## src/rtl/mobo_bus_arbiter_if.sv

```systemverilog
// mobo_bus_arbiter_if: requester handshakes and motherboard bus signals shared by the arbiter.
interface mobo_bus_arbiter_if #(parameter int WORD_WIDTH = 32);
  logic req0_valid, req0_we, req0_ack, req0_err;
  logic req1_valid, req1_we, req1_ack, req1_err;
  logic [WORD_WIDTH-1:0] req0_addr, req0_wdata, req0_rdata;
  logic [WORD_WIDTH-1:0] req1_addr, req1_wdata, req1_rdata;
  logic [WORD_WIDTH-1:0] mobo_ctrl, mobo_stat, mobo_addr, mobo_dat_out, mobo_dat_in;
  logic busy, owner;
  modport slave (
    input  req0_valid, req0_we, req0_addr, req0_wdata,
    input  req1_valid, req1_we, req1_addr, req1_wdata,
    input  mobo_stat, mobo_dat_in,
    output req0_ack, req0_rdata, req0_err, req1_ack, req1_rdata, req1_err,
    output mobo_ctrl, mobo_addr, mobo_dat_out, busy, owner
  );
  modport master (
    output req0_valid, req0_we, req0_addr, req0_wdata,
    output req1_valid, req1_we, req1_addr, req1_wdata,
    output mobo_stat, mobo_dat_in,
    input  req0_ack, req0_rdata, req0_err, req1_ack, req1_rdata, req1_err,
    input  mobo_ctrl, mobo_addr, mobo_dat_out, busy, owner
  );
endinterface

```

## src/rtl/mobo_bus_arbiter.sv

```systemverilog
// mobo_bus_arbiter: round-robin two-port arbiter running one timed-out motherboard transaction per grant.
module mobo_bus_arbiter #(
  parameter int WORD_WIDTH = 32,
  parameter int TIMEOUT = 64
) (
  input logic clk,
  input logic rst,
  mobo_bus_arbiter_if.slave bus
);
  localparam int CW = $clog2(TIMEOUT);
  localparam logic [WORD_WIDTH-1:0] CMD_READ = WORD_WIDTH'(1);
  localparam logic [WORD_WIDTH-1:0] CMD_WRITE = WORD_WIDTH'(2);
  typedef enum logic [1:0] {IDLE, BUS, RESP} state_t;
  state_t state_q, state_d;
  logic [WORD_WIDTH-1:0] ctrl_q, ctrl_d, addr_q, addr_d, dout_q, dout_d;
  logic [WORD_WIDTH-1:0] rd0_q, rd0_d, rd1_q, rd1_d, rd;
  logic [CW-1:0] cnt_q, cnt_d;
  logic [1:0] ack_q, ack_d, err_q, err_d;
  logic owner_q, owner_d, last_q, last_d, busy_q, busy_d;
  logic sel, we, done, expired, fail;
  logic unused_stat;
  // On a tie the port that did not win last time gets the bus.
  assign sel = (bus.req0_valid && bus.req1_valid) ? ~last_q : bus.req1_valid;
  assign we = sel ? bus.req1_we : bus.req0_we;
  assign done = bus.mobo_stat[0];
  assign expired = cnt_q == CW'(TIMEOUT - 1);
  assign fail = done ? bus.mobo_stat[1] : 1'b1;
  assign rd = (done && !ctrl_q[1]) ? bus.mobo_dat_in : '0;
  assign unused_stat = ^bus.mobo_stat[WORD_WIDTH-1:2];
  always_comb begin
    state_d = state_q;
    ctrl_d = ctrl_q;
    addr_d = addr_q;
    dout_d = dout_q;
    cnt_d = cnt_q;
    owner_d = owner_q;
    last_d = last_q;
    busy_d = busy_q;
    ack_d = '0;
    err_d = '0;
    rd0_d = '0;
    rd1_d = '0;
    case (state_q)
      IDLE: if (bus.req0_valid || bus.req1_valid) begin
        state_d = BUS;
        owner_d = sel;
        last_d = sel;
        busy_d = 1'b1;
        cnt_d = '0;
        ctrl_d = we ? CMD_WRITE : CMD_READ;
        addr_d = sel ? bus.req1_addr : bus.req0_addr;
        dout_d = we ? (sel ? bus.req1_wdata : bus.req0_wdata) : '0;
      end
      BUS: begin
        cnt_d = cnt_q + 1'b1;
        if (done || expired) begin
          state_d = RESP;
          ctrl_d = '0;
          ack_d = owner_q ? 2'b10 : 2'b01;
          err_d = {owner_q & fail, ~owner_q & fail};
          rd0_d = owner_q ? '0 : rd;
          rd1_d = owner_q ? rd : '0;
        end
      end
      RESP: begin
        state_d = IDLE;
        busy_d = 1'b0;
      end
      default: state_d = IDLE;
    endcase
  end
  always_ff @(posedge clk or negedge rst) begin
    if (!rst) begin
      state_q <= IDLE;
      ctrl_q <= '0;
      addr_q <= '0;
      dout_q <= '0;
      cnt_q <= '0;
      owner_q <= 1'b0;
      last_q <= 1'b1;
      busy_q <= 1'b0;
      ack_q <= '0;
      err_q <= '0;
      rd0_q <= '0;
      rd1_q <= '0;
    end else begin
      state_q <= state_d;
      ctrl_q <= ctrl_d;
      addr_q <= addr_d;
      dout_q <= dout_d;
      cnt_q <= cnt_d;
      owner_q <= owner_d;
      last_q <= last_d;
      busy_q <= busy_d;
      ack_q <= ack_d;
      err_q <= err_d;
      rd0_q <= rd0_d;
      rd1_q <= rd1_d;
    end
  end
  assign bus.mobo_ctrl = ctrl_q;
  assign bus.mobo_addr = addr_q;
  assign bus.mobo_dat_out = dout_q;
  assign bus.busy = busy_q;
  assign bus.owner = owner_q;
  assign bus.req0_ack = ack_q[0];
  assign bus.req1_ack = ack_q[1];
  assign bus.req0_err = err_q[0];
  assign bus.req1_err = err_q[1];
  assign bus.req0_rdata = rd0_q;
  assign bus.req1_rdata = rd1_q;
endmodule
```

## src/flat_wrapper.sv

```systemverilog
// flat-port wrapper written by rule: the top's interface ports become plain ports
module mobo_bus_arbiter_flat 
#(
  parameter int WORD_WIDTH = 32,
  parameter int TIMEOUT = 64
)
  (clk, rst, bus_req0_valid, bus_req0_we, bus_req0_addr, bus_req0_wdata, bus_req1_valid, bus_req1_we, bus_req1_addr, bus_req1_wdata, bus_mobo_stat, bus_mobo_dat_in, bus_req0_ack, bus_req0_rdata, bus_req0_err, bus_req1_ack, bus_req1_rdata, bus_req1_err, bus_mobo_ctrl, bus_mobo_addr, bus_mobo_dat_out, bus_busy, bus_owner);
  mobo_bus_arbiter_if #(.WORD_WIDTH(WORD_WIDTH)) bus_i ();
  input logic clk;
  input logic rst;
  input wire logic [$bits(bus_i.req0_valid)-1:0] bus_req0_valid;
  input wire logic [$bits(bus_i.req0_we)-1:0] bus_req0_we;
  input wire logic [$bits(bus_i.req0_addr)-1:0] bus_req0_addr;
  input wire logic [$bits(bus_i.req0_wdata)-1:0] bus_req0_wdata;
  input wire logic [$bits(bus_i.req1_valid)-1:0] bus_req1_valid;
  input wire logic [$bits(bus_i.req1_we)-1:0] bus_req1_we;
  input wire logic [$bits(bus_i.req1_addr)-1:0] bus_req1_addr;
  input wire logic [$bits(bus_i.req1_wdata)-1:0] bus_req1_wdata;
  input wire logic [$bits(bus_i.mobo_stat)-1:0] bus_mobo_stat;
  input wire logic [$bits(bus_i.mobo_dat_in)-1:0] bus_mobo_dat_in;
  output wire logic [$bits(bus_i.req0_ack)-1:0] bus_req0_ack;
  output wire logic [$bits(bus_i.req0_rdata)-1:0] bus_req0_rdata;
  output wire logic [$bits(bus_i.req0_err)-1:0] bus_req0_err;
  output wire logic [$bits(bus_i.req1_ack)-1:0] bus_req1_ack;
  output wire logic [$bits(bus_i.req1_rdata)-1:0] bus_req1_rdata;
  output wire logic [$bits(bus_i.req1_err)-1:0] bus_req1_err;
  output wire logic [$bits(bus_i.mobo_ctrl)-1:0] bus_mobo_ctrl;
  output wire logic [$bits(bus_i.mobo_addr)-1:0] bus_mobo_addr;
  output wire logic [$bits(bus_i.mobo_dat_out)-1:0] bus_mobo_dat_out;
  output wire logic [$bits(bus_i.busy)-1:0] bus_busy;
  output wire logic [$bits(bus_i.owner)-1:0] bus_owner;
  assign bus_i.req0_valid = bus_req0_valid;
  assign bus_i.req0_we = bus_req0_we;
  assign bus_i.req0_addr = bus_req0_addr;
  assign bus_i.req0_wdata = bus_req0_wdata;
  assign bus_i.req1_valid = bus_req1_valid;
  assign bus_i.req1_we = bus_req1_we;
  assign bus_i.req1_addr = bus_req1_addr;
  assign bus_i.req1_wdata = bus_req1_wdata;
  assign bus_i.mobo_stat = bus_mobo_stat;
  assign bus_i.mobo_dat_in = bus_mobo_dat_in;
  assign bus_req0_ack = bus_i.req0_ack;
  assign bus_req0_rdata = bus_i.req0_rdata;
  assign bus_req0_err = bus_i.req0_err;
  assign bus_req1_ack = bus_i.req1_ack;
  assign bus_req1_rdata = bus_i.req1_rdata;
  assign bus_req1_err = bus_i.req1_err;
  assign bus_mobo_ctrl = bus_i.mobo_ctrl;
  assign bus_mobo_addr = bus_i.mobo_addr;
  assign bus_mobo_dat_out = bus_i.mobo_dat_out;
  assign bus_busy = bus_i.busy;
  assign bus_owner = bus_i.owner;
  mobo_bus_arbiter #(.WORD_WIDTH(WORD_WIDTH), .TIMEOUT(TIMEOUT)) u_core (.clk(clk), .rst(rst), .bus(bus_i));
endmodule
```

## config.mk

```make
export PLATFORM = asap7
export DESIGN_NAME = mobo_bus_arbiter_flat
export DESIGN_NICKNAME = d
export VERILOG_FILES = /design/src/rtl/mobo_bus_arbiter_if.sv /design/src/rtl/mobo_bus_arbiter.sv /design/src/flat_wrapper.sv
export SDC_FILE = /design/constraint.sdc
export NUM_CORES = 1
export LEC_CHECK = 0
export BUFFER_PORTS_ARGS = -buffer_cell BUFx2_ASAP7_75t_R
export CORE_MARGIN = 2
export CORE_UTILIZATION = 46
export CORNER = WC
export DETAILED_ROUTE_END_ITERATION = 6
export PLACE_DENSITY = 0.82
export SYNTH_ARGS = -nofsm -noshare
export SYNTH_HDL_FRONTEND = slang
export SYNTH_SLANG_ARGS = --single-unit
```

## constraint.sdc

```tcl
# times in ps, capacitances in fF
create_clock -name clk -period 455 [get_ports clk]
set_input_delay 0 -clock clk [delete_from_list [all_inputs] [get_ports clk]]
set_output_delay 0 -clock clk [all_outputs]
set_load 2 [all_outputs]
```

==> flow_summary.toml, run 1 <==
[finish]
post_route_cells_drive_above_1_share_pct = 60.97
instances_no_fill = 1801
ant_diodes = 0
multi_input_area_um2 = 38.87
layout.filler_cells = 851
syn_to_final_growth_pct = 66.66
final_net_count = 1876
register_area_um2 = 54.97

[global_route]
grt_use_total_pct = 10.47
grt_max_degree = 73
globalRouteOverflowTotal = 0
global_route_wire_length_before_repair_um = 4899
vias_in_the_first_global_route = 9143

[sta]
setup_viol = 0
rsz_0062_raised_after_global_routing = "no"
min_period_over_period_pct = 97.08
total_count_of_max_transition_violations_in_the_final_report = 0
final.min_clock_period_ps = 441.7
tightest_slew_ps = 203.2
achievable-frequency_ghz = 2.264
maxSlewHeadroom_pct = 36.49
final_hold_violation_count = 0
totalNegativeSetupSlack_ps = 0
fin_worst_skew_ps = 8.683

[critical_path]
critical_path.most_common_cell = "BUFx2"
max_stage_delay_ps = 115
crit_buf_inv = 3
timing.critical_path.arrival_ps = 558
worstPathCellList = "BUFx2 > OA211x2 > AO21x1 > BUFx2 > OA21x2 > BUFx2"
required_ps = 571
path_delay_family = "buffers and inverters"
crit_fanout = 33
setup.worst_path.start = "u_core.last_q"
end_kind = "register"
worst_r2r_path_depth = 6
crit_path_start_kind = "register"
critical_path.slowest_cell = "DFFASRHQNx1"
worst-path-stages = 6
critPathKind = "register to register"
reg2reg_from = "u_core.last_q"

[min_path]
worstHoldPathType = "primary input to register"
hold_depth = 5
holdCritStartpoint = "bus_req1_addr[17]"

[synth]
synth_cell_types = 26
cell_area_after_synthesis_um2 = 106.6
ys_async_sr_fraction_pct = 100.0
syn-instance-count = 745
yosys_warnings = 1
synth.top_cells.by_area = "DFFASRHQNx1, OA31x2, INVx1, NAND2x1, AND2x2"
netlist.area_leader.share_pct = 51.56
netlist.top_cell.by_area = "DFFASRHQNx1"
synth-seq-area-share_pct = 51.56
ys_top_cells_by_count = "DFFASRHQNx1, INVx1, NAND2x1"
top_flip_flop_cell_by_instance_count_after_synthesis = "DFFASRHQNx1"
syn-mean-instance-area_um2 = 0.1431
ys_ff_latch = 145

[route]
via_per_inst = 6.017
detail_route.first_pass.iterations = 4
drt-wirelength-per-cell_um = 2.125
wirelength_um = 3827
vias = 10840
antenna_left = 0
drt_drc_violations_left = 0
drt_first_iter_violations = 342

[clock_network]
clock_tree_from_tritoncts = "done"
numCtsBuffers = 17
cts_max_path_buffers = 2
clock_latency_ps = 126
ctsRootBufferMaster = "BUFx4"
cts.htree.levels = 4
cts.sink_count = 145
path_clk_slew_ps = 26

[floorplan]
die_y_um = 19.22
std_cell_rows = 55
floorplan.die.width_um = 19.22
initial_util_pct = 47.48
die_area_um2 = 369.5
top_level_ports = 364
design.core.area_um2 = 224.5

[power]
power_report.internal_total_mw = 0.8462
finalPower_mw = 1.351
vdd.ir_drop.worst_v = 0.003402
power.share.clock_pct = 20.9
total_switching_power_mw = 0.5030
comb_power_share_pct = 46.3
sequentialPowerShare_pct = 32.8
pwr_density_cell_mw_per_mm2 = 7605
power.static_leakage_nw = 1923
netSwitchingFraction_pct = 37.23

[placement]
dp.cells = 1273
dp.final_hpwl_um = 2200
gp_congestion = 0.5523
port-buffer-count = 303

[run_status]
outcome = "complete, no violations"

[run]
max_cap_viols = 0
-- routing by layer --
metal	vias up	routed length [um]	GRT usage [%]	share of wire (%)
M7	-	3	0	0.078
M6	2	2	0	0.052
M5	2	246	4.089	6.4
M4	215	555	6.466	15
M3	961	1945	21.29	51
M2	5645	1073	19.67	28
M1	4011	-	-	-
-- stage by stage --
stage / worst slack, ps / util [%] / hold slack (ps) / instance area, um2
detailed placement: 44.24 / 60.25 / 30.87 / 135.3
finish: 13.30 / 79.13 / 1.800 / 177.7
CTS: 15.00 / 71.63 / -71.73 / 160.8
global placement: 45.07 / 60.25 / 35.12 / 135.3
floorplan: 81.55 / - / -42.84 / 114.2
global route: 5.304 / 79.13 / 0.5326 / 177.7
-- flip-flops by register name (all words and copies together) (netlist names) --
| signal | flops |
|---|---|
| u_core.bus.owner | 1 |
| u_core.ack_q | 2 |
| u_core.bus.req1_rdata | 32 |
| u_core.state_q | 2 |
| u_core.err_q | 2 |
| u_core.bus.mobo_dat_out | 32 |
| u_core.cnt_q | 6 |
| u_core.bus.mobo_addr | 32 |
| u_core.last_q | 1 |
| u_core.bus.busy | 1 |
| u_core.bus.mobo_ctrl | 2 |
| u_core.bus.req0_rdata | 32 |
-- worst min-delay path, delay by kind of cell --
family | cells | cell delay (ps)
compound gates | 3 | 80
buf+inv | 2 | 43
-- area by class of cell --
cell class / instances / area share (%)
Timing Repair Buffer: 821 / 33.97
Sequential cell: 145 / 30.94
Multi-Input combinational cell: 371 / 21.88
Tie cell: 175 / 4.308
Inverter: 147 / 3.644
Clock buffer: 17 / 1.896
Tap cell: 110 / 1.805
Clock inverter: 15 / 1.559
-- kinds of logic after synthesis --
logic type / synth area share (%)
buffers and inverters: 11.90
DFF: 51.56
and+or+nand+nor: 18.50
other: 0.08206
AOI/OAI and AO/OA: 17.96
-- worst paths after layout --
path,end,slack [ps]
max,u_core.bus.mobo_addr[23],13
min,u_core.bus.mobo_addr[17],2
max reg2reg,u_core.bus.mobo_addr[23],13
min reg2reg,u_core.bus.busy,97
max in group asynchronous,u_core.last_q,312
min in group asynchronous,u_core.bus.mobo_addr[27],13
-- power groups by stage --
stage               sequential, mW  combinational (mW)  clock [mW]
finish                       0.443               0.626       0.282
global route                 0.448               0.652       0.293
CTS                          0.440               0.547       0.282
detailed placement           0.445               0.505           0
global placement             0.444               0.501           0
floorplan                    0.436               0.358           0
-- what timing repair did --
item / in CTS / in global routing
endpoints found under the hold margin: 237 / 76
hold buffers: 265 / 229
setup buffers: 0 / 2
endpoints found under the setup margin: 0 / 32
-- placed cells by master (no fill, tap or decap) --
cell and count:
INVx8 3, NOR2x1 2, OA211x2 35, BUFx4 1
INVx6 2, OA31x2 33, TIELOx1 30, TIEHIx1 145
OA21x2 35, OR3x1 4, OAI21x1 5, OAI22x1 1
OR4x1 3, AND4x1 2, CKINVDCx6p67 2, DFFASRHQNx1 145
AO21x1 39, CKINVDCx5p33 3, BUFx5 1, NAND3x2 1
INVx3 3, INVx5 2, AND2x2 69, BUFx3 5
BUFx6f 4, OR5x1 1, BUFx10 16, NAND2x1 70
INVx4 1, AO22x1 1, BUFx2 810, INVx1 145
INVx2 1, OR2x2 3, BUFx8 1, AND3x1 67
(Power assumes the default switching activity.)
==> run 2, diff against run 1 <==
--- a/config.mk
+++ b/config.mk
@@ -11,6 +11,7 @@
 export CORNER = WC
 export DETAILED_ROUTE_END_ITERATION = 6
 export PLACE_DENSITY = 0.82
+export RECOVER_POWER = 50
 export SYNTH_ARGS = -nofsm -noshare
 export SYNTH_HDL_FRONTEND = slang
 export SYNTH_SLANG_ARGS = --single-unit
==> run 2 against run 1 <==
The flow now finishes with violations (max-slew violations). Setup slack worse by 4.5 ps. Die area unchanged. Critical path depth unchanged. Largest cell class unchanged. Largest power group unchanged.
==> flow_summary.toml, run 2 (synthesis gave the netlist of run 1 again) <==
[run_status]
outcome = "finished with violations"
violations = "max-slew violations"

[finish]
layout.cells.most_common_list = "BUFx2, INVx1, DFFASRHQNx1, TIEHIx1, NAND2x1"
instances_no_fill = 1801
ant_diodes = 0
syn_to_final_growth_pct = 66.45
fin_area_um2 = 177.5
final_net_count = 1876
layout.cells.most_common = "BUFx2"
post-route-util_pct = 79.03
post_route_cells_drive_above_1_share_pct = 60.97

[floorplan]
std_cell_rows = 55
design.core.area_um2 = 224.5
top_level_ports = 364
die_area_um2 = 369.5
floorplan.die.width_um = 19.22
die_y_um = 19.22
initial_util_pct = 47.48

[power]
finalPower_mw = 1.351
vdd.ir_drop.worst_v = 0.003402
power.static_leakage_nw = 1917
pwr_density_cell_mw_per_mm2 = 7613

[sta]
min_period_over_period_pct = 98.06
final_hold_violation_count = 0
setup_viol = 0
maxSlewHeadroom_pct = -59.03
worst_hold_margin_ps = 1.834
totalNegativeSetupSlack_ps = 0
tightest_slew_ps = 508.9
final.min_clock_period_ps = 446.2
fin_worst_skew_ps = 8.681
achievable-frequency_ghz = 2.241
total_count_of_max_transition_violations_in_the_final_report = 73
final.setup.worst_slack_ps = 8.810
rsz_0062_raised_after_global_routing = "no"

[critical_path]
end_kind = "register"
timing.critical_path.arrival_ps = 539
crit_path_start_kind = "register"
critPathKind = "register to register"
required_ps = 547
worst_r2r_path_depth = 6
crit_fanout = 33

[clock_network]
cts_max_path_buffers = 2
clock_tree_from_tritoncts = "done"
ctsRootBufferMaster = "BUFx4"
cts.htree.levels = 4
cts.sink_count = 145
path_clk_slew_ps = 26
clock_latency_ps = 126
numCtsBuffers = 17

[run]
max_cap_viols = 0

[placement]
gp_congestion = 0.5523
port-buffer-count = 303
dp.final_hpwl_um = 2200
postPlaceCellArea_um2 = 135.3
placement_setup_slack_ps = 44.24
dp.cells = 1273

[route]
drt_first_iter_violations = 335
via_per_inst = 6.034
detail_route.first_pass.iterations = 4
vias = 10870
routedLengthm2_um = 1078
drt_drc_violations_left = 0
wl_m3_um = 1942
wl_m4_um = 558
drt-wirelength-per-cell_um = 2.126
antenna_left = 0
wirelength_um = 3829

[global_route]
grt_use_total_pct = 10.47
global_route_wire_length_before_repair_um = 4899
grt_max_degree = 73
vias_in_the_first_global_route = 9143
globalRouteOverflowTotal = 0

[min_path]
worstHoldPathType = "primary input to register"
hold_depth = 5
[run 2: cell types whose count changed in the layout (fill, tap and decap cells not counted)]
cell,delta
BUFx2,+2
BUFx6f,-2
BUFx4,+1
BUFx8,-1
[run 2: critical path: stages (launching register included)]
cell	delay [ps]
DFFASRHQNx1	108
BUFx2	109
OA211x2	72
AO21x1	29
BUFx2	29
OA21x2	29
BUFx2	27
[run 2: path summary, 6_finish.rpt]
path	slack, ps	from	to
setup / recovery	9	u_core.last_q	u_core.bus.mobo_addr[23]
hold / removal	2	bus_req1_addr[17]	u_core.bus.mobo_addr[17]
setup reg to reg	9	u_core.last_q	u_core.bus.mobo_addr[23]
hold reg to reg	97	u_core.bus.busy	u_core.bus.busy
max in group asynchronous	105	rst	u_core.last_q
min in group asynchronous	37	rst	u_core.bus.req1_rdata[7]
[run 2: final cells by class]
cell class	count	area (um2)
Timing Repair Buffer	821	60.14
Sequential cell	145	54.97
Fill cell	856	47.08
Multi-Input combinational cell	371	38.87
Tie cell	175	7.655
Inverter	147	6.474
Clock buffer	17	3.368
Tap cell	110	3.208
Clock inverter	15	2.770
[run 2: layer usage]
layer,share of wire (%),GRT usage (%)
M3,51,21.29
M7,0.078,0
M6,0.052,0
M2,28,19.67
M4,15,6.466
M5,6.4,4.089
[run 2: timing repair]
action,in CTS,in global routing
setup buffers,0,2
endpoints found under the setup margin,0,32
hold buffers,265,229
endpoints found under the hold margin,237,76
[run 2: power breakdown]
part | switching, mW | internal (mW)
Sequential | 0.0655 | 0.378
Combinational | 0.296 | 0.328
Clock | 0.141 | 0.141
Total | 0.503 | 0.846
==> run 3, diff against run 2 <==
--- a/config.mk
+++ b/config.mk
@@ -5,7 +5,7 @@
 export SDC_FILE = /design/constraint.sdc
 export NUM_CORES = 1
 export LEC_CHECK = 0
-export BUFFER_PORTS_ARGS = -buffer_cell BUFx2_ASAP7_75t_R
+export BUFFER_PORTS_ARGS = -buffer_cell BUFx4_ASAP7_75t_R
 export CORE_MARGIN = 2
 export CORE_UTILIZATION = 46
 export CORNER = WC
==> run 3 against run 2 <==
The flow still finishes with violations (max-slew violations). Worst hold slack improved by 2.0 ps. Total power rose by 3.1%. Sequential power barely moved. Combinational power rose by 6.6%. First-iteration DRC count fell by 1.2%. Clock-buffer cell count did not move. Setup slack improved by 7.8 ps. Die area did not move. Clock power barely moved.
==> flow_summary.toml, run 3 (synthesis gave the netlist of run 1 again) <==
[sta]
totalNegativeSetupSlack_ps = 0
final_hold_violation_count = 0
maxSlewHeadroom_pct = -79.27
setup_viol = 0
min_period_over_period_pct = 96.36
fin_worst_skew_ps = 7.847
rsz_0062_raised_after_global_routing = "no"
final.min_clock_period_ps = 438.4
total_count_of_max_transition_violations_in_the_final_report = 85
tightest_slew_ps = 573.6
achievable-frequency_ghz = 2.281
final.setup.worst_slack_ps = 16.57

[placement]
placement_setup_slack_ps = 44.88
port-buffer-count = 303
gp_congestion = 0.5531
dp.final_hpwl_um = 2239

[route]
drt_drc_violations_left = 0
drt_first_iter_violations = 331
drt-wirelength-per-cell_um = 2.234
via_per_inst = 6.131
wl_m3_um = 2017
detail_route.first_pass.iterations = 4
wl_m4_um = 618
vias = 10860
topRoutingLayerUsed = "M7"
antenna_left = 0
wirelength_um = 3957
routedLengthm2_um = 1070

[floorplan]
std_cell_rows = 55
design.core.area_um2 = 224.5
die_area_um2 = 369.5
die_y_um = 19.22
floorplan.die.width_um = 19.22
top_level_ports = 364
initial_util_pct = 47.48

[critical_path]
crit_buf_inv = 2
required_ps = 547
crit_path_start_kind = "register"
end_kind = "register"
timing.critical_path.arrival_ps = 531
worstPathCellList = "NAND3x2 > BUFx6f > OA31x2 > BUFx2"
max_stage_delay_ps = 129
critPathKind = "register to register"
critical_path.slowest_cell = "DFFASRHQNx1"
crit_fanout = 24
path_delay_family = "flip-flops"

[finish]
layout.cells.most_common = "BUFx2"
layout.cells.most_common_list = "BUFx2, BUFx4, INVx1, DFFASRHQNx1, TIEHIx1"
final_net_count = 1846
syn_to_final_growth_pct = 72.77
ant_diodes = 0
post_route_cells_drive_above_1_share_pct = 60.26

[run_status]
outcome = "finished with violations"
violations = "max-slew violations"

[power]
comb_power_share_pct = 47.8
power_report.internal_total_mw = 0.8938
power.static_leakage_nw = 2176
sequentialPowerShare_pct = 32.1
finalPower_mw = 1.393
total_switching_power_mw = 0.4970
vdd.ir_drop.worst_v = 0.003467
power.share.clock_pct = 20.1
netSwitchingFraction_pct = 35.68
pwr_density_cell_mw_per_mm2 = 7563

[clock_network]
clock_latency_ps = 125
ctsRootBufferMaster = "BUFx4"
numCtsBuffers = 17
cts.sink_count = 145
clock_tree_from_tritoncts = "done"
path_clk_slew_ps = 24
cts_max_path_buffers = 2
cts.htree.levels = 4

[global_route]
globalRouteOverflowTotal = 0
vias_in_the_first_global_route = 9193
global_route_wire_length_before_repair_um = 5027
grt_use_total_pct = 10.85
grt_max_degree = 85

[run]
max_cap_viols = 0

[min_path]
worstHoldPathType = "primary input to register"
==> run 3: worst reg2reg max path, stage delays in order (launching register included) <==
cell         delay [ps]
DFFASRHQNx1         129
NAND3x2             104
BUFx6f               82
OA31x2               61
BUFx2                29
==> run 3: per-layer routing <==
layer	vias up	GRT usage, %
M6	2	0
M2	5651	20.38
M3	1036	21.61
M1	3951	-
M7	-	0
M5	2	4.818
M4	216	6.752
==> run 3: path summary, 6_finish.rpt <==
path	start	end	cells past startpoint	slack, ps
min in group asynchronous	rst	u_core.bus.req1_rdata[1]	6	9
worst max-delay path	u_core.state_q[1]	u_core.bus.mobo_dat_out[14]	4	17
worst min-delay path	bus_mobo_stat[0]	u_core.err_q[1]	6	4
worst max register to register	u_core.state_q[1]	u_core.bus.mobo_dat_out[14]	4	17
worst min register to register	u_core.cnt_q[1]	u_core.cnt_q[1]	1	98
max in group asynchronous	rst	u_core.last_q	6	90
==> run 3: power groups by stage <==
stage / sequential, mW / combinational, mW / clock [mW]
after global placement: 0.445 / 0.567 / 0
after floorplan: 0.436 / 0.358 / 0
after global routing: 0.452 / 0.694 / 0.290
final: 0.447 / 0.666 / 0.280
after CTS: 0.443 / 0.618 / 0.280
after detailed placement: 0.446 / 0.572 / 0
==> run 3: repair_timing <==
item,CTS,global route
setup endpoints to repair,0,1
hold buffers,262,204
endpoints found under the hold margin,259,77
setup buffers,0,1
==> run 3: area by class of cell <==
cell class / count / area, um2
flip-flops and latches: 145 / 54.97
clock buffers: 17 / 3.368
repair buffers: 791 / 66.91
tie cells: 175 / 7.655
multi-input cells: 371 / 38.87
fillers: 854 / 40.34
clock inverters: 15 / 2.741
inverters: 147 / 6.474
well taps: 110 / 3.208
==> run 3: metrics by stage <==
step	cells	hold WS [ps]	cell area (um2)	utilization, %
floorplan	918	-42.84	114.2	-
detailed placement	1272	39.25	144.2	64.22
CTS	1566	-58.92	169.5	75.49
finish	1771	3.787	184.2	82.03
global placement	1272	37.61	144.2	64.22
global route	1771	0.6821	184.2	82.03
